The PDK used here is IHP SG13G2 with a modified .lib file: the timing, capacitance and power values were changed, while the .lef, .gds and wire RC files are unchanged. All results below are for the modified .lib, and differ from what the original PDK gives.

$ cat src/rtl/lsu_mem_port_if.sv
// lsu_mem_port_if: load/store request, response and memory bus between pipeline, LSU and memory
interface lsu_mem_port_if #(parameter int DATA_W = 64);
  logic              req_valid;
  logic              req_ready;
  logic              req_we;
  logic [1:0]        req_size;
  logic              req_signed;
  logic [DATA_W-1:0] req_addr;
  logic [DATA_W-1:0] req_wdata;
  logic              resp_valid;
  logic              resp_err;
  logic [DATA_W-1:0] resp_rdata;
  logic              mem_rd_en;
  logic              mem_wr_en;
  logic [DATA_W-1:0] mem_addr;
  logic [DATA_W-1:0] mem_wr_data;
  logic [DATA_W-1:0] mem_rd_data;
  logic              mem_rd_done;
  logic              mem_wr_done;
  modport master (
    input  req_valid, req_we, req_size, req_signed, req_addr, req_wdata,
    input  mem_rd_data, mem_rd_done, mem_wr_done,
    output req_ready, resp_valid, resp_err, resp_rdata,
    output mem_rd_en, mem_wr_en, mem_addr, mem_wr_data
  );
  modport slave (
    output req_valid, req_we, req_size, req_signed, req_addr, req_wdata,
    output mem_rd_data, mem_rd_done, mem_wr_done,
    input  req_ready, resp_valid, resp_err, resp_rdata,
    input  mem_rd_en, mem_wr_en, mem_addr, mem_wr_data
  );
endinterface

$ cat src/rtl/lsu_mem_port.sv
// lsu_mem_port: single-outstanding load/store initiator with RMW for sub-width stores and done timeout
// Define LSU_ALIGN_CHECK_EN to reject misaligned requests with an error response and no memory access.
module lsu_mem_port #(
  parameter int DATA_W  = 64,
  parameter int TIMEOUT = 16
) (
  input logic clk,
  input logic rst,
  lsu_mem_port_if.master bus
);
  localparam int CW = $clog2(TIMEOUT + 1);
  typedef enum logic [1:0] {IDLE, RD_WAIT, RMW_RD_WAIT, WR_WAIT} state_t;
  state_t            state;
  logic [CW-1:0]     cnt;
  logic [1:0]        size_q;
  logic              sgn_q;
  logic [DATA_W-1:0] wdata_q;
  logic [DATA_W-1:0] mask;
  logic              sign_bit;
  logic [DATA_W-1:0] load_data;
  logic [DATA_W-1:0] merge_data;
  // a shift by the full width yields 0, so the dword mask wraps to all ones
  assign mask       = (DATA_W'(1) << (8 << size_q)) - DATA_W'(1);
  assign sign_bit   = |(bus.mem_rd_data & mask & ~(mask >> 1));
  assign load_data  = (bus.mem_rd_data & mask) | ((sgn_q & sign_bit) ? ~mask : '0);
  assign merge_data = (bus.mem_rd_data & ~mask) | (wdata_q & mask);
`ifdef LSU_ALIGN_CHECK_EN
  logic misaligned;
  assign misaligned = |(bus.req_addr & ((DATA_W'(1) << bus.req_size) - DATA_W'(1)));
`endif
  always_ff @(posedge clk) begin
    if (rst) begin
      state           <= IDLE;
      cnt             <= '0;
      size_q          <= '0;
      sgn_q           <= 1'b0;
      wdata_q         <= '0;
      bus.req_ready   <= 1'b1;
      bus.resp_valid  <= 1'b0;
      bus.resp_err    <= 1'b0;
      bus.resp_rdata  <= '0;
      bus.mem_rd_en   <= 1'b0;
      bus.mem_wr_en   <= 1'b0;
      bus.mem_addr    <= '0;
      bus.mem_wr_data <= '0;
    end else begin
      bus.mem_rd_en  <= 1'b0;
      bus.mem_wr_en  <= 1'b0;
      bus.resp_valid <= 1'b0;
      bus.resp_err   <= 1'b0;
      bus.resp_rdata <= '0;
      case (state)
        IDLE: begin
          if (bus.req_valid && bus.req_ready) begin
            size_q       <= bus.req_size;
            sgn_q        <= bus.req_signed;
            wdata_q      <= bus.req_wdata;
            bus.mem_addr <= bus.req_addr;
            cnt          <= '0;
`ifdef LSU_ALIGN_CHECK_EN
            if (misaligned) begin
              bus.resp_valid <= 1'b1;
              bus.resp_err   <= 1'b1;
            end else
`endif
            begin
              bus.req_ready <= 1'b0;
              if (bus.req_we && bus.req_size == 2'd3) begin
                state           <= WR_WAIT;
                bus.mem_wr_en   <= 1'b1;
                bus.mem_wr_data <= bus.req_wdata;
              end else begin
                state         <= bus.req_we ? RMW_RD_WAIT : RD_WAIT;
                bus.mem_rd_en <= 1'b1;
              end
            end
          end
        end
        default: begin
          if (state != WR_WAIT && bus.mem_rd_done) begin
            cnt <= '0;
            if (state == RMW_RD_WAIT) begin
              state           <= WR_WAIT;
              bus.mem_wr_en   <= 1'b1;
              bus.mem_wr_data <= merge_data;
            end else begin
              state          <= IDLE;
              bus.req_ready  <= 1'b1;
              bus.resp_valid <= 1'b1;
              bus.resp_rdata <= load_data;
            end
          end else if (state == WR_WAIT && bus.mem_wr_done) begin
            state          <= IDLE;
            bus.req_ready  <= 1'b1;
            bus.resp_valid <= 1'b1;
          end else if (cnt == CW'(TIMEOUT - 1)) begin
            state          <= IDLE;
            bus.req_ready  <= 1'b1;
            bus.resp_valid <= 1'b1;
            bus.resp_err   <= 1'b1;
          end else begin
            cnt <= cnt + 1'b1;
          end
        end
      endcase
    end
  end
endmodule

$ cat src/flat_wrapper.sv
// flat-port wrapper written by rule: the top's interface ports become plain ports
module lsu_mem_port_flat 
#(
  parameter int DATA_W  = 64,
  parameter int TIMEOUT = 16
)
  (clk, rst, bus_req_valid, bus_req_we, bus_req_size, bus_req_signed, bus_req_addr, bus_req_wdata, bus_mem_rd_data, bus_mem_rd_done, bus_mem_wr_done, bus_req_ready, bus_resp_valid, bus_resp_err, bus_resp_rdata, bus_mem_rd_en, bus_mem_wr_en, bus_mem_addr, bus_mem_wr_data);
  lsu_mem_port_if #(.DATA_W(DATA_W)) bus_i ();
  input logic clk;
  input logic rst;
  input wire logic [$bits(bus_i.req_valid)-1:0] bus_req_valid;
  input wire logic [$bits(bus_i.req_we)-1:0] bus_req_we;
  input wire logic [$bits(bus_i.req_size)-1:0] bus_req_size;
  input wire logic [$bits(bus_i.req_signed)-1:0] bus_req_signed;
  input wire logic [$bits(bus_i.req_addr)-1:0] bus_req_addr;
  input wire logic [$bits(bus_i.req_wdata)-1:0] bus_req_wdata;
  input wire logic [$bits(bus_i.mem_rd_data)-1:0] bus_mem_rd_data;
  input wire logic [$bits(bus_i.mem_rd_done)-1:0] bus_mem_rd_done;
  input wire logic [$bits(bus_i.mem_wr_done)-1:0] bus_mem_wr_done;
  output wire logic [$bits(bus_i.req_ready)-1:0] bus_req_ready;
  output wire logic [$bits(bus_i.resp_valid)-1:0] bus_resp_valid;
  output wire logic [$bits(bus_i.resp_err)-1:0] bus_resp_err;
  output wire logic [$bits(bus_i.resp_rdata)-1:0] bus_resp_rdata;
  output wire logic [$bits(bus_i.mem_rd_en)-1:0] bus_mem_rd_en;
  output wire logic [$bits(bus_i.mem_wr_en)-1:0] bus_mem_wr_en;
  output wire logic [$bits(bus_i.mem_addr)-1:0] bus_mem_addr;
  output wire logic [$bits(bus_i.mem_wr_data)-1:0] bus_mem_wr_data;
  assign bus_i.req_valid = bus_req_valid;
  assign bus_i.req_we = bus_req_we;
  assign bus_i.req_size = bus_req_size;
  assign bus_i.req_signed = bus_req_signed;
  assign bus_i.req_addr = bus_req_addr;
  assign bus_i.req_wdata = bus_req_wdata;
  assign bus_i.mem_rd_data = bus_mem_rd_data;
  assign bus_i.mem_rd_done = bus_mem_rd_done;
  assign bus_i.mem_wr_done = bus_mem_wr_done;
  assign bus_req_ready = bus_i.req_ready;
  assign bus_resp_valid = bus_i.resp_valid;
  assign bus_resp_err = bus_i.resp_err;
  assign bus_resp_rdata = bus_i.resp_rdata;
  assign bus_mem_rd_en = bus_i.mem_rd_en;
  assign bus_mem_wr_en = bus_i.mem_wr_en;
  assign bus_mem_addr = bus_i.mem_addr;
  assign bus_mem_wr_data = bus_i.mem_wr_data;
  lsu_mem_port #(.DATA_W(DATA_W), .TIMEOUT(TIMEOUT)) u_core (.clk(clk), .rst(rst), .bus(bus_i));
endmodule
$ cat config.mk
export PLATFORM = ihp-sg13g2
export DESIGN_NAME = lsu_mem_port_flat
export DESIGN_NICKNAME = d
export VERILOG_FILES = /design/src/rtl/lsu_mem_port_if.sv /design/src/rtl/lsu_mem_port.sv /design/src/flat_wrapper.sv
export SDC_FILE = /design/constraint.sdc
export NUM_CORES = 1
export LEC_CHECK = 0
export ABC_AREA = 1
export ABC_CLOCK_PERIOD_IN_PS = 1200
export BUFFER_PORTS_ARGS = -buffer_cell sg13g2_buf_2
export CAP_MARGIN = 15
export CORE_ASPECT_RATIO = 2
export CORE_MARGIN = 20
export CORE_UTILIZATION = 53
export CTS_CLUSTER_SIZE = 4
export DETAILED_ROUTE_END_ITERATION = 6
export GPL_TIMING_DRIVEN = 0
export LIB_FILES = /design/modified/sg13g2_stdcell_typ_1p20V_25C.lib
export PLACE_DENSITY = 0.82
export SLEW_MARGIN = 5
export SYNTH_ARGS = -nofsm -noshare
export SYNTH_HDL_FRONTEND = slang
export SYNTH_SLANG_ARGS = --single-unit
$ cat constraint.sdc
create_clock -name clk -period 1.2 [get_ports clk]
set_input_delay 0.12 -clock clk [delete_from_list [all_inputs] [get_ports clk]]
set_output_delay 0.12 -clock clk [all_outputs]
set_load 0.03 [all_outputs]
$ cat ihp-sg13g2_excerpts/config.mk
# Excerpt of ihp-sg13g2/config.mk
# A value set with ?= is a default, which the design's own settings replace.
export DONT_USE_CELLS += \
sg13g2_lgcp_1 \
sg13g2_sighold \
sg13g2_slgcp_1 \
sg13g2_dfrbp_2
export MIN_ROUTING_LAYER    ?= Metal2
export MAX_ROUTING_LAYER    ?= Metal5
$ cat ihp-sg13g2_excerpts/tech.lef
# Excerpt of ihp-sg13g2/lef/sg13g2_tech.lef
LAYER Metal2
  TYPE ROUTING ;
  DIRECTION VERTICAL ;
  PITCH 0.48 ;
  WIDTH 0.20 ;
END Metal2
LAYER Metal3
  TYPE ROUTING ;
  DIRECTION HORIZONTAL ;
  PITCH 0.42 ;
  WIDTH 0.20 ;
END Metal3
LAYER Metal4
  TYPE ROUTING ;
  DIRECTION VERTICAL ;
  PITCH 0.48 ;
  WIDTH 0.20 ;
END Metal4
LAYER Metal5
  TYPE ROUTING ;
  DIRECTION HORIZONTAL ;
  PITCH 0.42 ;
  WIDTH 0.20 ;
END Metal5
# Excerpt of ihp-sg13g2/lef/sg13g2_stdcell.lef
SITE CoreSite
  CLASS CORE ;
  SIZE 0.48 BY 3.78 ;
END CoreSite
$ cat ihp-sg13g2_excerpts/setRC.tcl
# Excerpt of ihp-sg13g2/setRC.tcl
# kohm/um and pF/um, for estimates until the routed wires are extracted.
set_layer_rc -layer Metal2 -resistance 2.53519E-03 -capacitance 1.69121E-04
set_layer_rc -layer Metal3 -resistance 1.54329E-03 -capacitance 1.82832E-04
set_layer_rc -layer Metal4 -resistance 6.31424E-04 -capacitance 1.66454E-04
set_layer_rc -layer Metal5 -resistance 6.84051E-04 -capacitance 8.57431E-05
set_wire_rc -signal -resistance 2.07259E-03 -capacitance 1.73072E-04
set_wire_rc -clock -resistance 2.48603E-03 -capacitance 1.44812E-04
$ cat ihp-sg13g2_excerpts/modified/cells.lib
/* modified .lib: these are not the original PDK's values */
/* An excerpt, not the whole library; the values are the modified ones that the flow read. Cells:
   for some kinds of gate, the type with the most total area after synthesis (run 1). Some cells of
   the worst setup path after synthesis (run 1) are included. Some of that path's arcs have their
   delay table, with only the index points near the path's slews and loads. Of an arc's conditions,
   only those that set its delay on the path are kept. The other tables are samples, cut to their
   first index points. Other cells, attributes and tables are omitted. */
/* /design/modified/sg13g2_stdcell_typ_1p20V_25C.lib (modified) */
library (sg13g2_stdcell_typ_1p20V_25C) {
  delay_model : table_lookup;
  capacitive_load_unit (1,pf);
  leakage_power_unit : "1pW";
  time_unit : "1ns";
  voltage_unit : "1V";
  nom_voltage : 1.2;
  power_lut_template (POWER_7x7ds1) {
    variable_1 : input_transition_time;
    variable_2 : total_output_net_capacitance;
  }
  lu_table_template (TIMING_DELAY_7x7ds1) {
    variable_1 : input_net_transition;
    variable_2 : total_output_net_capacitance;
  }
  power_lut_template (passive_POWER_7x1ds1) {
    variable_1 : input_transition_time;
  }
  cell (sg13g2_a21oi_1) {
    area : 9.072;
    cell_leakage_power : 115.622;
    pin (Y) {
      direction : "output";
      function : "!((A1*A2)+B1)";
    }
    pin (A1) {
      direction : "input";
      capacitance : 0.0020796;
      rise_capacitance : 0.00206028;
      fall_capacitance : 0.00209892;
    }
    pin (A2) {
      direction : "input";
      capacitance : 0.00210415;
      rise_capacitance : 0.00213612;
      fall_capacitance : 0.00207218;
    }
    pin (B1) {
      direction : "input";
      capacitance : 0.00198602;
      rise_capacitance : 0.00203467;
      fall_capacitance : 0.00193738;
    }
  }
  cell (sg13g2_a21oi_2) {
    area : 14.5152;
    pin (Y) {
      direction : "output";
      function : "!((A1*A2)+B1)";
      timing () {
        related_pin : "B1";
        timing_sense : negative_unate;
        timing_type : combinational;
        when : "(A1 * !A2)";
        cell_rise (TIMING_DELAY_7x7ds1) {
          index_1 ("0.0186, 0.0966");
          index_2 ("0.001, 0.0468");
          values ( \
            "0.048641, 0.21441", \
            "0.0799257, 0.257045" \
          );
        }
      }
    }
    pin (A1) {
      direction : "input";
      capacitance : 0.004011;
      rise_capacitance : 0.0039731;
      fall_capacitance : 0.00404889;
    }
    pin (A2) {
      direction : "input";
      capacitance : 0.00419539;
      rise_capacitance : 0.00425824;
      fall_capacitance : 0.00413255;
    }
    pin (B1) {
      direction : "input";
      capacitance : 0.00389168;
      rise_capacitance : 0.00398934;
      fall_capacitance : 0.00379401;
    }
  }
  cell (sg13g2_buf_1) {
    area : 7.2576;
    cell_leakage_power : 78.3251;
    pin (X) {
      direction : "output";
      function : "A";
    }
    pin (A) {
      direction : "input";
      capacitance : 0.00196915;
      rise_capacitance : 0.00199468;
      fall_capacitance : 0.00194362;
    }
  }
  cell (sg13g2_buf_4) {
    area : 14.5152;
    pin (X) {
      direction : "output";
      function : "A";
      timing () {
        related_pin : "A";
        timing_sense : positive_unate;
        timing_type : combinational;
        cell_fall (TIMING_DELAY_7x7ds1) {
          index_1 ("0.0186, 0.0966, 0.174");
          index_2 ("0.001, 0.0936, 0.156");
          values ( \
            "0.0487068, 0.0987839, 0.126406", \
            "0.0778792, 0.128743, 0.156488", \
            "0.0971295, 0.14962, 0.17734" \
          );
        }
      }
    }
    pin (A) {
      direction : "input";
      capacitance : 0.00322087;
      rise_capacitance : 0.0033575;
      fall_capacitance : 0.00308425;
    }
  }
  cell (sg13g2_dfrbpq_1) {
    area : 48.9888;
    cell_leakage_power : 576.883;
    pin (Q) {
      direction : "output";
      function : "IQ";
      timing () {
        related_pin : "CLK";
        timing_sense : non_unate;
        timing_type : rising_edge;
        cell_rise (TIMING_DELAY_7x7ds1) {
          index_1 ("0.0186, 0.0966, 0.174");
          index_2 ("0.001, 0.0234, 0.039");
          values ( \
            "0.173506, 0.245927, 0.294008", \
            "0.21521, 0.288269, 0.336479", \
            "0.243703, 0.316628, 0.364825" \
          );
        }
      }
    }
    pin (CLK) {
      direction : "input";
      capacitance : 0.00235423;
      rise_capacitance : 0.00252395;
      fall_capacitance : 0.00215622;
      internal_power () {
        rise_power (passive_POWER_7x1ds1) {
          index_1 ("0.0186, 0.0966, 0.174");
          values ( \
            "0.00950025, 0.00916803, 0.00919073" \
          );
        }
      }
    }
    pin (D) {
      direction : "input";
      capacitance : 0.00120668;
      rise_capacitance : 0.0011981;
      fall_capacitance : 0.00121526;
    }
    pin (RESET_B) {
      direction : "input";
      capacitance : 0.00432366;
      rise_capacitance : 0.0043321;
      fall_capacitance : 0.00431662;
    }
    ff (IQ,IQN) {
      clear : "RESET_B'";
      clocked_on : "CLK";
      next_state : "D";
    }
  }
  cell (sg13g2_inv_1) {
    area : 5.4432;
    cell_leakage_power : 85.0543;
    pin (Y) {
      direction : "output";
      function : "!(A)";
    }
    pin (A) {
      direction : "input";
      capacitance : 0.00255203;
      rise_capacitance : 0.00259809;
      fall_capacitance : 0.00250598;
    }
  }
  cell (sg13g2_inv_16) {
    area : 34.4736;
    pin (Y) {
      direction : "output";
      function : "!(A)";
      timing () {
        related_pin : "A";
        timing_sense : negative_unate;
        timing_type : combinational;
        cell_rise (TIMING_DELAY_7x7ds1) {
          index_1 ("0.0186, 0.0966");
          index_2 ("0.001, 0.3744, 0.624");
          values ( \
            "0.0203435, 0.0945863, 0.141234", \
            "0.0357184, 0.1397, 0.188062" \
          );
        }
      }
    }
    pin (A) {
      direction : "input";
      capacitance : 0.0387511;
      rise_capacitance : 0.0394399;
      fall_capacitance : 0.0380623;
    }
  }
  cell (sg13g2_nand2_1) {
    area : 7.2576;
    cell_leakage_power : 72.3086;
    pin (Y) {
      direction : "output";
      function : "!(A*B)";
      internal_power () {
        related_pin : "B";
        rise_power (POWER_7x7ds1) {
          index_1 ("0.0186, 0.0966, 0.174");
          index_2 ("0.001, 0.0234, 0.039");
          values ( \
            "0.00109335, 0.00117604, 0.00116221", \
            "0.00100784, 0.00109974, 0.00110265", \
            "0.00107305, 0.00106518, 0.00108598" \
          );
        }
      }
    }
    pin (A) {
      direction : "input";
      capacitance : 0.00265506;
      rise_capacitance : 0.00269343;
      fall_capacitance : 0.00261668;
    }
    pin (B) {
      direction : "input";
      capacitance : 0.00273987;
      rise_capacitance : 0.00284835;
      fall_capacitance : 0.00263138;
    }
  }
  cell (sg13g2_nand2_2) {
    area : 10.8864;
    pin (Y) {
      direction : "output";
      function : "!(A*B)";
      timing () {
        related_pin : "A";
        timing_sense : negative_unate;
        timing_type : combinational;
        cell_rise (TIMING_DELAY_7x7ds1) {
          index_1 ("0.0186, 0.0966");
          index_2 ("0.001, 0.0468, 0.078");
          values ( \
            "0.0179914, 0.0762899, 0.114458", \
            "0.0342953, 0.11383, 0.153322" \
          );
        }
      }
    }
    pin (A) {
      direction : "input";
      capacitance : 0.00514429;
      rise_capacitance : 0.00522948;
      fall_capacitance : 0.00505911;
    }
    pin (B) {
      direction : "input";
      capacitance : 0.00525608;
      rise_capacitance : 0.00547613;
      fall_capacitance : 0.00503603;
    }
  }
  cell (sg13g2_nand2b_2) {
    area : 14.5152;
    pin (Y) {
      direction : "output";
      function : "!(!A_N*B)";
      timing () {
        related_pin : "A_N";
        timing_sense : positive_unate;
        timing_type : combinational;
        cell_fall (TIMING_DELAY_7x7ds1) {
          index_1 ("0.0186, 0.0966");
          index_2 ("0.001, 0.0468");
          values ( \
            "0.074108, 0.165645", \
            "0.107701, 0.199435" \
          );
        }
      }
    }
    pin (A_N) {
      direction : "input";
      capacitance : 0.00202371;
      rise_capacitance : 0.00205352;
      fall_capacitance : 0.0019939;
    }
    pin (B) {
      direction : "input";
      capacitance : 0.00516641;
      rise_capacitance : 0.00525171;
      fall_capacitance : 0.0050811;
    }
  }
  cell (sg13g2_nor2_1) {
    area : 7.2576;
    cell_leakage_power : 78.7773;
    pin (Y) {
      direction : "output";
      function : "!(A+B)";
      timing () {
        related_pin : "A";
        timing_sense : negative_unate;
        timing_type : combinational;
        cell_rise (TIMING_DELAY_7x7ds1) {
          index_1 ("0.0186, 0.0966");
          index_2 ("0.001, 0.0234");
          values ( \
            "0.0453037, 0.18675", \
            "0.0708594, 0.220363" \
          );
        }
      }
    }
    pin (A) {
      direction : "input";
      capacitance : 0.00310149;
      rise_capacitance : 0.00307242;
      fall_capacitance : 0.00313056;
    }
    pin (B) {
      direction : "input";
      capacitance : 0.00297744;
      rise_capacitance : 0.00305263;
      fall_capacitance : 0.00290225;
    }
  }
  cell (sg13g2_o21ai_1) {
    area : 9.072;
    cell_leakage_power : 167.165;
    pin (Y) {
      direction : "output";
      function : "!((A1+A2)*B1)";
      timing () {
        related_pin : "A2";
        timing_sense : negative_unate;
        timing_type : combinational;
        cell_fall (TIMING_DELAY_7x7ds1) {
          index_1 ("0.0186, 0.0966, 0.174");
          index_2 ("0.001, 0.0234");
          values ( \
            "0.0436479, 0.148377", \
            "0.0694478, 0.187303", \
            "0.0835511, 0.219394" \
          );
        }
      }
      internal_power () {
        related_pin : "B1";
        rise_power (POWER_7x7ds1) {
          index_1 ("0.0186, 0.0966, 0.174");
          index_2 ("0.001, 0.0234");
          values ( \
            "0.00144996, 0.00188966", \
            "0.00131865, 0.00168758", \
            "0.0014456, 0.00156373" \
          );
        }
      }
    }
    pin (A1) {
      direction : "input";
      capacitance : 0.00279839;
      rise_capacitance : 0.00287527;
      fall_capacitance : 0.0027215;
    }
    pin (A2) {
      direction : "input";
      capacitance : 0.0027727;
      rise_capacitance : 0.00292786;
      fall_capacitance : 0.00261754;
    }
    pin (B1) {
      direction : "input";
      capacitance : 0.00266399;
      rise_capacitance : 0.00273868;
      fall_capacitance : 0.0025893;
    }
  }
  cell (sg13g2_tiehi) {
    area : 7.2576;
    cell_leakage_power : 63.8727;
    pin (L_HI) {
      direction : "output";
      function : "1";
    }
  }
  cell (sg13g2_xnor2_1) {
    area : 14.5152;
    cell_leakage_power : 196.715;
    pin (Y) {
      direction : "output";
      function : "!(A^B)";
      timing () {
        related_pin : "A";
        timing_sense : non_unate;
        timing_type : combinational;
        cell_rise (TIMING_DELAY_7x7ds1) {
          index_1 ("0.0186, 0.0966");
          index_2 ("0.001, 0.0234, 0.039");
          values ( \
            "0.0679951, 0.233019, 0.345434", \
            "0.102422, 0.273229, 0.386099" \
          );
        }
      }
    }
    pin (A) {
      direction : "input";
      capacitance : 0.0053407;
      rise_capacitance : 0.00537223;
      fall_capacitance : 0.00530917;
    }
    pin (B) {
      direction : "input";
      capacitance : 0.00483389;
      rise_capacitance : 0.00485413;
      fall_capacitance : 0.00481366;
    }
  }
}
Results with the modified .lib:
# Yosys cells after proc, flatten, opt, wreduce, memory -nomap -nowiden
# Cells that the tools add are included.
# totals
regBits	271
latch_bits	0
ram_bits	0
mem_bits_ro	0
in_bits	201
out_inout_bits	197
elab_cells	92
mem_count	0
# classes
addsub	2
n_mul	0
n_div	0
magnitude_cmp	0
n_eq_ne	10
shift	2
muxes	35
bitwise_logic	12
reduce_logical	18
# op_table
cell	n
64-bit 2-to-1 mux	6
64-bit AND	4
64-bit OR	2
63-bit inverter with 64-bit output	1
64-bit inverter	1
64-bit OR reduction	1
1-bit by 32-bit << shifter with 64-bit output, first input constant	1
64-bit by 2-bit subtractor with 64-bit output, second input constant	1
4-bit by 2-bit << shifter with 32-bit output, first input constant	1
5-bit 2-to-1 mux	5
1-bit 2-to-1 mux	16
2-bit 2-to-1 mux	8
4-bit OR reduction	2
2-bit == test, second input constant	3
3-bit by 2-bit != test with 1-bit output, second input constant	2
3-bit AND reduction	2
5-bit by 1-bit adder with 5-bit output, second input constant	1
5-bit by 4-bit == test with 1-bit output, second input constant	1
1-bit logical AND	4
2-bit by 1-bit != test with 1-bit output, second input constant	2
2-bit AND reduction	2
4-bit AND reduction	1
2-bit nonzero test	2
4-bit nonzero test	1
other kinds (7)	9

# Depth between registers and ports, before layout
# Gate-level depths: netlist (run 1).
# depth
ltp_word	9
mapped_depth	12

# Worst setup path after synthesis (run 1)
# Ideal clock, no wire load.
# synth_timing
kind	reg2reg
start	register, netlist name u_core.bus.req_ready
end	register, netlist name u_core.bus.mem_wr_data[51]
arrival_time_ns	0.925
required_time_ns	1.062
setup_slack_ns	0.137
path_stages_with_launch	12
path_cell_list	dfrbpq_1 nand2_1 nand2b_2 buf_4 nand2_2 nand2_2 buf_8 inv_16 buf_16 buf_8 o21ai_1 a21oi_2
# synth_between
elab_chain_cells	3
# synth_rtl
item	line	text
1-bit logical AND	lsu_mem_port.sv:54	if (bus.req_valid && bus.req_ready) begin
2-bit by 1-bit != test with 1-bit output (no line)	n/a	
4-bit AND reduction (no line)	n/a	
# Every way passes these cells.
# A chain may end at the register's enable or synchronous reset.

# Worst setup path after layout (run 1)
# layout_timing
start	register u_core.state[1]
end	register, netlist name u_core.bus.mem_wr_data[37]
# layout_between
elab_chain_cells	4
word_cells_on_any_way	10
# layout_rtl
item	line	text
from (decl)	lsu_mem_port.sv:13	state_t state;
from (signal assigned)	lsu_mem_port.sv:73	state <= bus.req_we ? RMW_RD_WAIT : RD_WAIT;
2-bit != test	lsu_mem_port.sv:80	if (state != WR_WAIT && bus.mem_rd_done) begin
1-bit logical AND	lsu_mem_port.sv:80	
2-bit nonzero test (no line)	n/a	
4-bit AND reduction (no line)	n/a	
# Parallel ways exist; a longest one is shown, timed or not.

# Use of the excerpt's cells after synthesis (run 1)
# synth_cell_usage
cell_type	n	total_area_um2
dfrbpq_1	271	13276.0
o21ai_1	266	2413.2
nand2_1	218	1582.2
inv_1	256	1393.5
a21oi_1	125	1134.0
buf_1	65	471.7
nor2_1	51	370.1
a21oi_2	12	174.2
buf_4	4	58.1
inv_16	1	34.5
nand2_2	3	32.7
nand2b_2	1	14.5
xnor2_1	1	14.5
tiehi	1	7.3
types not in the excerpt (13)	271	2716.2
total	1546	23692.4

# Cell delays on the worst setup path before layout (run 1)
# Ideal clock, no wire load.
# synth_path_start
kind	reg2reg
launch_clock_arrival_ns	0.0000
# synth_path_arcs
cell_type	pins	edges	input_slew_ns	output_load_pF	arc_delay_ns
dfrbpq_1	CLK -> Q	rise -> rise	0.0000	0.0355	0.2732
nand2_1	A -> Y	rise -> fall	0.1684	0.0070	0.0888
nand2b_2	A_N -> Y	fall -> fall	0.0678	0.0031	0.0995
buf_4	A -> X	fall -> fall	0.0392	0.0155	0.0643
nand2_2	A -> Y	fall -> rise	0.0215	0.0052	0.0241
nand2_2	A -> Y	rise -> fall	0.0255	0.0073	0.0385
buf_8	A -> X	fall -> fall	0.0314	0.0511	0.0677
inv_16	A -> Y	fall -> rise	0.0272	0.0605	0.0344
buf_16	A -> X	rise -> rise	0.0276	0.0569	0.0557
buf_8	A -> X	rise -> rise	0.0222	0.0293	0.0536
o21ai_1	A2 -> Y	rise -> fall	0.0220	0.0038	0.0579
a21oi_2	B1 -> Y	fall -> rise	0.0640	0.0012	0.0676
# synth_capture
arrival_time_ns	0.9252
required_time_ns	1.0617
setup_slack_ns	0.1365

Results with the modified .lib:
==> results of run 1 <==
==> per-stage QoR <==
step	worst slack, ns	hold slack (ns)	instances	TNS, ns
3_5_place_dp	-0.4715	0.2701	2317	-34.62
4_1_cts	-0.05398	0.00006964	2431	-0.5596
3_3_place_gp	-0.06797	0.2683	2213	-0.4294
5_1_grt	-0.1575	0.005032	2448	-5.241
2_1_floorplan	0.1365	0.1865	1816	0
6_report	-0.07940	0.04691	2448	-0.7451
==> state kept, by name (all words and copies together) (netlist names) <==
register,flops
u_core.bus.mem_wr_data,64
u_core.size_q,2
u_core.state,2
u_core.cnt,5
u_core.wdata_q,64
u_core.sgn_q,1
u_core.bus.resp_valid,1
u_core.bus.req_ready,1
u_core.bus.mem_addr,64
u_core.bus.resp_err,1
u_core.bus.mem_rd_en,1
u_core.bus.mem_wr_en,1
u_core.bus.resp_rdata,64
==> cells in the final DEF, fill, tap and decap left out <==
cell	n
sg13g2_buf_8	41
sg13g2_xor2_1	1
sg13g2_inv_16	1
sg13g2_nor2b_2	1
sg13g2_dfrbpq_2	2
sg13g2_nand2_2	38
sg13g2_nand2b_2	2
sg13g2_o21ai_1	266
sg13g2_nor3_2	1
sg13g2_buf_1	112
sg13g2_inv_2	11
sg13g2_nand2b_1	91
sg13g2_nor2b_1	8
sg13g2_nor2_1	46
sg13g2_xnor2_1	1
sg13g2_inv_4	2
sg13g2_buf_16	118
sg13g2_tiehi	271
sg13g2_buf_4	23
sg13g2_nor4_1	1
sg13g2_nand4_1	2
sg13g2_inv_1	247
sg13g2_nor2_2	6
sg13g2_nand3_1	114
sg13g2_buf_2	453
sg13g2_dfrbpq_1	269
sg13g2_a21oi_2	45
sg13g2_a21oi_1	92
sg13g2_nand2_1	183
==> what timing repair did <==
item / CTS / global route
pin swaps: 27 / 51
gates resized for setup: 135 / 172
endpoints found under the setup margin: 230 / 207
hold buffers: 0 / 0
setup buffers: 17 / 19
==> critical path: stages (launching register included) <==
cell	delay [ns]
sg13g2_dfrbpq_1	0.19
sg13g2_buf_8	0.06
sg13g2_nor2_2	0.06
sg13g2_buf_2	0.09
sg13g2_buf_8	0.06
sg13g2_nand2_2	0.04
sg13g2_nand2_2	0.06
sg13g2_buf_8	0.07
sg13g2_inv_16	0.03
sg13g2_buf_1	0.06
sg13g2_buf_8	0.05
sg13g2_buf_8	0.06
sg13g2_buf_16	0.06
sg13g2_o21ai_1	0.04
sg13g2_inv_1	0.06
sg13g2_a21oi_2	0.11
==> cells by family after synthesis <==
logic type      after synthesis
buf+inv                     376
simple gates                493
other cells                   1
flops                       271
xor+xnor                      2
compound gates              403
==> per-layer routing <==
layer | vias to the layer above | routed length, um | global-route usage, %
Metal3 | 1242 | 31450 | 20.50
Metal4 | 22 | 10710 | 1.961
Metal2 | 6982 | 42290 | 43.25
Metal1 | 6660 | - | -
Metal5 | - | 132 | 0
==> cell usage after synthesis (2+ instances only) <==
| library cell | count | share of area [%] |
|---|---|---|
| sg13g2_inv_2 | 2 | 0.061 |
| sg13g2_nor2_1 | 51 | 1.6 |
| sg13g2_inv_1 | 256 | 5.9 |
| sg13g2_o21ai_1 | 266 | 10 |
| sg13g2_dfrbpq_1 | 271 | 56 |
| sg13g2_nand2b_1 | 92 | 3.5 |
| sg13g2_nand4_1 | 2 | 0.092 |
| sg13g2_a21oi_1 | 125 | 4.8 |
| sg13g2_a21oi_2 | 12 | 0.74 |
| sg13g2_buf_1 | 65 | 2.0 |
| sg13g2_buf_4 | 4 | 0.25 |
| sg13g2_nand3_1 | 114 | 4.4 |
| sg13g2_nor2b_1 | 9 | 0.34 |
| sg13g2_buf_2 | 35 | 1.3 |
| sg13g2_buf_16 | 3 | 0.57 |
| sg13g2_nand2_2 | 3 | 0.14 |
| sg13g2_buf_8 | 9 | 0.90 |
| sg13g2_nand2_1 | 218 | 6.7 |
==> cell type report <==
type / instances / area (um^2)
clock inverter: 1 / 5.443
sequential: 271 / 13280
timing repair buffer: 537 / 5643
buffer: 113 / 1533
inverter: 260 / 1475
clock buffer: 97 / 4400
fill: 1487 / 7617
tie: 271 / 1967
multi-input combinational: 898 / 8094
==> worst paths after layout <==
check | startpoint | endpoint | slack [ns]
worst max-delay path | u_core.state[1] | u_core.bus.mem_wr_data[37] | -0.08
worst min-delay path | bus_mem_rd_data[2] | u_core.bus.resp_rdata[2] | 0.05
worst max register to register | u_core.state[1] | u_core.bus.mem_wr_data[37] | -0.08
worst min register to register | u_core.cnt[4] | u_core.cnt[4] | 0.29
==> power by group through the flow <==
stage	registers (mW)	clock network (mW)	logic (mW)
CTS	13.8	12.3	10.1
global route	14.0	12.8	12.2
detailed placement	13.8	0	8.87
global placement	13.7	0	8.16
finish	13.9	12.5	11.4
floorplan	15.1	0	3.70
==> impl_metrics.csv, run 1 <==
group,metric,value,unit
drt,detail_route.vias_per_cell,6.089,
cells_and_area,layout-area-overhead-vs-synth,53.62,%
cells_and_area,layout.cell_area.non_filler,36400,um^2
placed_design,post_dp_cell_area,30010,um^2
synth,post_synth_mux_area_share,0,%
drt,drtPass1Iterations,5,
cells_and_area,antenna-diode-count,0,
power,total_power_divided_by_cell_area,1038,nW/um^2
drt,drc_errors,0,
floorplanning,nWellTaps,0,
sta,final_max_slew_viol_count,0,
outcome,result_of_the_run,"finished with violations",
clock_network,cts-root-buf,"sg13g2_buf_16",
floorplanning,die-height,339.0,um
synth,ys.warnings.count,1,
hold_path,worstHoldPathType,"input pin to register",
sta,max_freq,781.6,MHz
floorplanning,floorplan.rows,78,
global_routing,vias_in_the_first_global_route,13360,
clock_network,cts_buffer_depth,3,
power,total_switching_power,12.03,mW
worst_setup_path,critPathKind,"register to register",
drt,dr_vias,14910,
global_routing,grt_start_max_net_pins,17,
sta,fin_skew,0.008918,ns
cells_and_area,num-nets-final,2638,
worst_setup_path,worst_ep_arrival_time,1.35,ns
power,p_leak,840.1,nW
placed_design,place_hpwl,56150,um
power,combinationalPowerShare,30.2,%
hold_path,whs_path_depth,2,
synth,synth-main-ff-cell,"sg13g2_dfrbpq_1",
synth,mappedNetlistArea,23690,um^2
clock_network,tritoncts,"done",
clock_network,cts_inserted_buffers,85,
power,fraction_of_power_spent_switching_nets,31.85,%
synth,synth_seq_cells,271,
cells_and_area,drive_gt1_share,30.39,%
power,power_share_of_the_clock_group,33.0,%
sta,post-route-worst-setup-slack,-0.07940,ns
drt,routed_len_inst,34.55,um
synth,synth-xor-area-share,0.1225,%
worst_setup_path,critPathLaunchType,"register",
placed_design,gp_routability_congestion,0.6054,
worst_setup_path,endpoint_kind,"register",
worst_setup_path,worst_r2r_path_depth,15,
job,cap_viol_max_count,0,
floorplanning,die_wd,189.5,um
sta,post-route-period-util,106.6,%
power,max-vdd-ir-drop,37.96,mV
power,total_power,37.78,mW
synth,yosys.area_share.simple,16.92,%
synth,main_combinational_cell_family_by_area_after_synthesis,"simple AND/OR/NAND/NOR gates",
sta,slew_limit_headroom,91.37,%
worst_setup_path,cp_max_fo,8,
sta,rsz0062_at_grt,"true",
sta,hold_viol_final,0,
sta,worstMarginPinSlew,0.2164,ns
sta,layout_min_cycle_time,1.279,ns
sta,setup_viol,34,
global_routing,grt_pass1_wl,110500,um
global_routing,grt_antenna_before_repair,0,
clock_network,insertion_delay,0.23,ns
synth,synth_compound_gate_area_share,15.71,%
power,cell_internal_pwr,25.74,mW
floorplanning,initial_core_util,53.83,%
floorplanning,core,44010,um^2
drt,initial_drc_count,1625,
global_routing,grt_total_ovfl,0,
floorplanning,fp.dieArea,64240,um^2
outcome,violations,"max-fanout violations, negative setup slack",
sta,fanout_violations,1,
placed_design,portBuffers,397,
synth,syn-mean-instance-area,15.32,um^2
clock_network,clkTransAtPathRegs,0.02,ns
drt,drtAntennaViolNets,0,
clock_network,cts_max_level,4,
cells_and_area,final_core_utilization,82.69,%
clock_network,numClockSinks,271,
power,power.share.sequential,36.8,%
drt,route.final.wire_length,84580,um
worst_setup_path,cp_data_required_time,1.27,ns
synth,synthDistinctLibCells,27,
global_routing,grtUsageTotal,15.74,%
floorplanning,pin_count,398,
synth,cells_after_synth,1546,
synth,ys_seq_area_share,56.03,%
(Power assumes the default switching activity.)
==> run 2: changes to the inputs <==
--- a/config.mk
+++ b/config.mk
@@ -17,6 +17,7 @@
 export GPL_TIMING_DRIVEN = 0
 export LIB_FILES = /design/modified/sg13g2_stdcell_typ_1p20V_25C.lib
 export PLACE_DENSITY = 0.82
+export SKIP_LAST_GASP = 1
 export SLEW_MARGIN = 5
 export SYNTH_ARGS = -nofsm -noshare
 export SYNTH_HDL_FRONTEND = slang
Results with the modified .lib:
==> impl_metrics.csv, run 2 (synthesis gave the netlist of run 1 again) <==
group,metric,value,unit
cells_and_area,drive_gt1_share,30.15,%
power,max-vdd-ir-drop,34.23,mV
floorplanning,core,44010,um^2
sta,setup_viol,32,
worst_setup_path,worst_ep_arrival_time,1.35,ns
global_routing,grt_antenna_before_repair,0,
clock_network,cts_buffer_depth,3,
floorplanning,fp.dieArea,64240,um^2
sta,final_max_slew_viol_count,0,
drt,detail_route.vias_per_cell,6.050,
worst_setup_path,reg2reg_slack,-0.08,ns
hold_path,worstHoldPathType,"input pin to register",
cells_and_area,antenna-diode-count,0,
drt,drtPass1Iterations,7,
clock_network,cts-root-buf,"sg13g2_buf_16",
sta,max_freq,782.9,MHz
job,cap_viol_max_count,0,
worst_setup_path,endpoint_kind,"register",
clock_network,numClockSinks,271,
drt,drtAntennaViolNets,0,
drt,detailroute.wirelength.metal4,10130,um
global_routing,vias_in_the_first_global_route,13350,
sta,rsz0062_at_grt,"true",
cells_and_area,num-fill-cells,1501,
power,p_leak,840.9,nW
floorplanning,initial_core_util,53.83,%
floorplanning,die_wd,189.5,um
drt,drc_errors,0,
clock_network,cts_max_level,4,
cells_and_area,layout-area-overhead-vs-synth,53.43,%
sta,layout_min_cycle_time,1.277,ns
sta,worstMarginPinSlew,0.2132,ns
floorplanning,pin_count,398,
power,total_power_divided_by_cell_area,1037,nW/um^2
drt,routed_len_inst,34.25,um
drt,routed-wl-metal3,31060,um
worst_setup_path,critPathLaunchType,"register",
power,total_power,37.70,mW
outcome,result_of_the_run,"finished with violations",
sta,slew_limit_headroom,91.50,%
clock_network,insertion_delay,0.23,ns
worst_setup_path,critPathKind,"register to register",
floorplanning,die-height,339.0,um
drt,route.final.wire_length,83830,um
global_routing,grtUsageTotal,15.77,%
placed_design,post_dp_cell_area,30010,um^2
worst_setup_path,cp_max_fo,8,
drt,initial_drc_count,1473,
sta,post-route-period-util,106.4,%
placed_design,gp_routability_congestion,0.6054,
cells_and_area,num-nets-final,2638,
cells_and_area,layout.cell_area.non_filler,36350,um^2
floorplanning,floorplan.rows,78,
global_routing,grt_pass1_wl,110600,um
drt,dr_vias,14810,
global_routing,grt_total_ovfl,0,
worst_setup_path,cp_data_required_time,1.28,ns
clock_network,clkTransAtPathRegs,0.02,ns
sta,fin_skew,0.009885,ns
sta,hold_viol_final,0,
clock_network,tritoncts,"done",
cells_and_area,most-common-layout-cells,"sg13g2_buf_2 (449), sg13g2_tiehi (271), sg13g2_dfrbpq_1 (269), sg13g2_o21ai_1 (266), sg13g2_inv_1 (248)",
global_routing,grt_start_max_net_pins,17,
clock_network,cts_inserted_buffers,85,
clock_network,holdBufCountCts,0,
placed_design,place_hpwl,56150,um
placed_design,portBuffers,397,
outcome,violations,"max-fanout violations, negative setup slack",
cells_and_area,layout.cells.most_common,"sg13g2_buf_2",
drt,drt-metal2-wl,42510,um
sta,post-route-worst-setup-slack,-0.07726,ns
floorplanning,nWellTaps,0,
sta,fanout_violations,1,
-- run 2: changes by cell type in the layout (fill, tap and decap cells not counted) --
cell,delta
sg13g2_buf_2,-4
sg13g2_buf_4,+3
sg13g2_nand2_2,-3
sg13g2_nand2_1,+3
sg13g2_nor2_1,+1
sg13g2_buf_8,+2
sg13g2_buf_16,-2
sg13g2_inv_2,-1
sg13g2_nor2_2,-1
sg13g2_buf_1,+1
sg13g2_inv_1,+1
-- run 2: final cells by class --
type                       instances  area (um^2)  area share, %
clock buffer                      97         4400          12.10
clock inverter                     1        5.443        0.01497
inverter                         260         1473          4.053
sequential                       271        13280          36.53
buffer                           113         1548          4.258
multi-input combinational        898         8079          22.23
timing repair buffer             537         5599          15.40
tie                              271         1967          5.411
-- run 2: critical path, cell delays in order, from the launching register on --
cell and delay (ns):
sg13g2_dfrbpq_1 0.19, sg13g2_buf_8 0.06, sg13g2_nor2_2 0.06, sg13g2_buf_2 0.07
sg13g2_nand2b_2 0.04, sg13g2_buf_8 0.06, sg13g2_nand2_2 0.03, sg13g2_nand2_2 0.08
sg13g2_buf_8 0.08, sg13g2_inv_16 0.04, sg13g2_buf_16 0.05, sg13g2_buf_16 0.05
sg13g2_buf_16 0.05, sg13g2_buf_16 0.05, sg13g2_o21ai_1 0.10, sg13g2_a21oi_2 0.11
-- run 2: repair_timing --
action                     in CTS  in global routing
setup endpoints to repair     230                207
gates resized for setup       132                168
pin swaps                      25                 50
setup buffers                  17                 19
-- run 2: routing by layer --
| layer | vias to the layer above | part of all wire, % | global-route usage, % |
|---|---|---|---|
| Metal3 | 1185 | 37 | 20.51 |
| Metal5 | - | 0.17 | 0 |
| Metal2 | 6931 | 51 | 43.22 |
| Metal1 | 6669 | - | - |
| Metal4 | 25 | 12 | 2.118 |
-- run 2: final timing paths --
path | from | to | cells past startpoint
min reg2reg | u_core.cnt[4] | u_core.cnt[4] | 2
max | u_core.state[1] | u_core.bus.mem_wr_data[53] | 15
max reg2reg | u_core.state[1] | u_core.bus.mem_wr_data[53] | 15
min | bus_mem_rd_data[2] | u_core.bus.resp_rdata[2] | 2
-- run 2: report_power, final --
group / total [mW] / internal [mW] / switching, mW
logic: 11.4 / 3.93 / 7.44
registers: 13.9 / 13.1 / 0.771
clock network: 12.4 / 8.66 / 3.76
-- run 2: stage by stage --
| stage | setup TNS, ns | setup WS, ns | hold slack [ns] | util [%] | cells |
|---|---|---|---|---|---|
| 3_3_place_gp | -0.4294 | -0.06797 | 0.2683 | 66.46 | 2213 |
| 3_5_place_dp | -34.62 | -0.4715 | 0.2701 | 68.18 | 2317 |
| 6_report | -0.8383 | -0.07726 | 0.04667 | 82.59 | 2448 |
| 2_1_floorplan | 0 | 0.1365 | 0.1865 | - | 1816 |
| 5_1_grt | -3.946 | -0.1430 | 0.009204 | 82.59 | 2448 |
| 4_1_cts | -0.5828 | -0.05398 | 0.00006964 | 80.11 | 2431 |
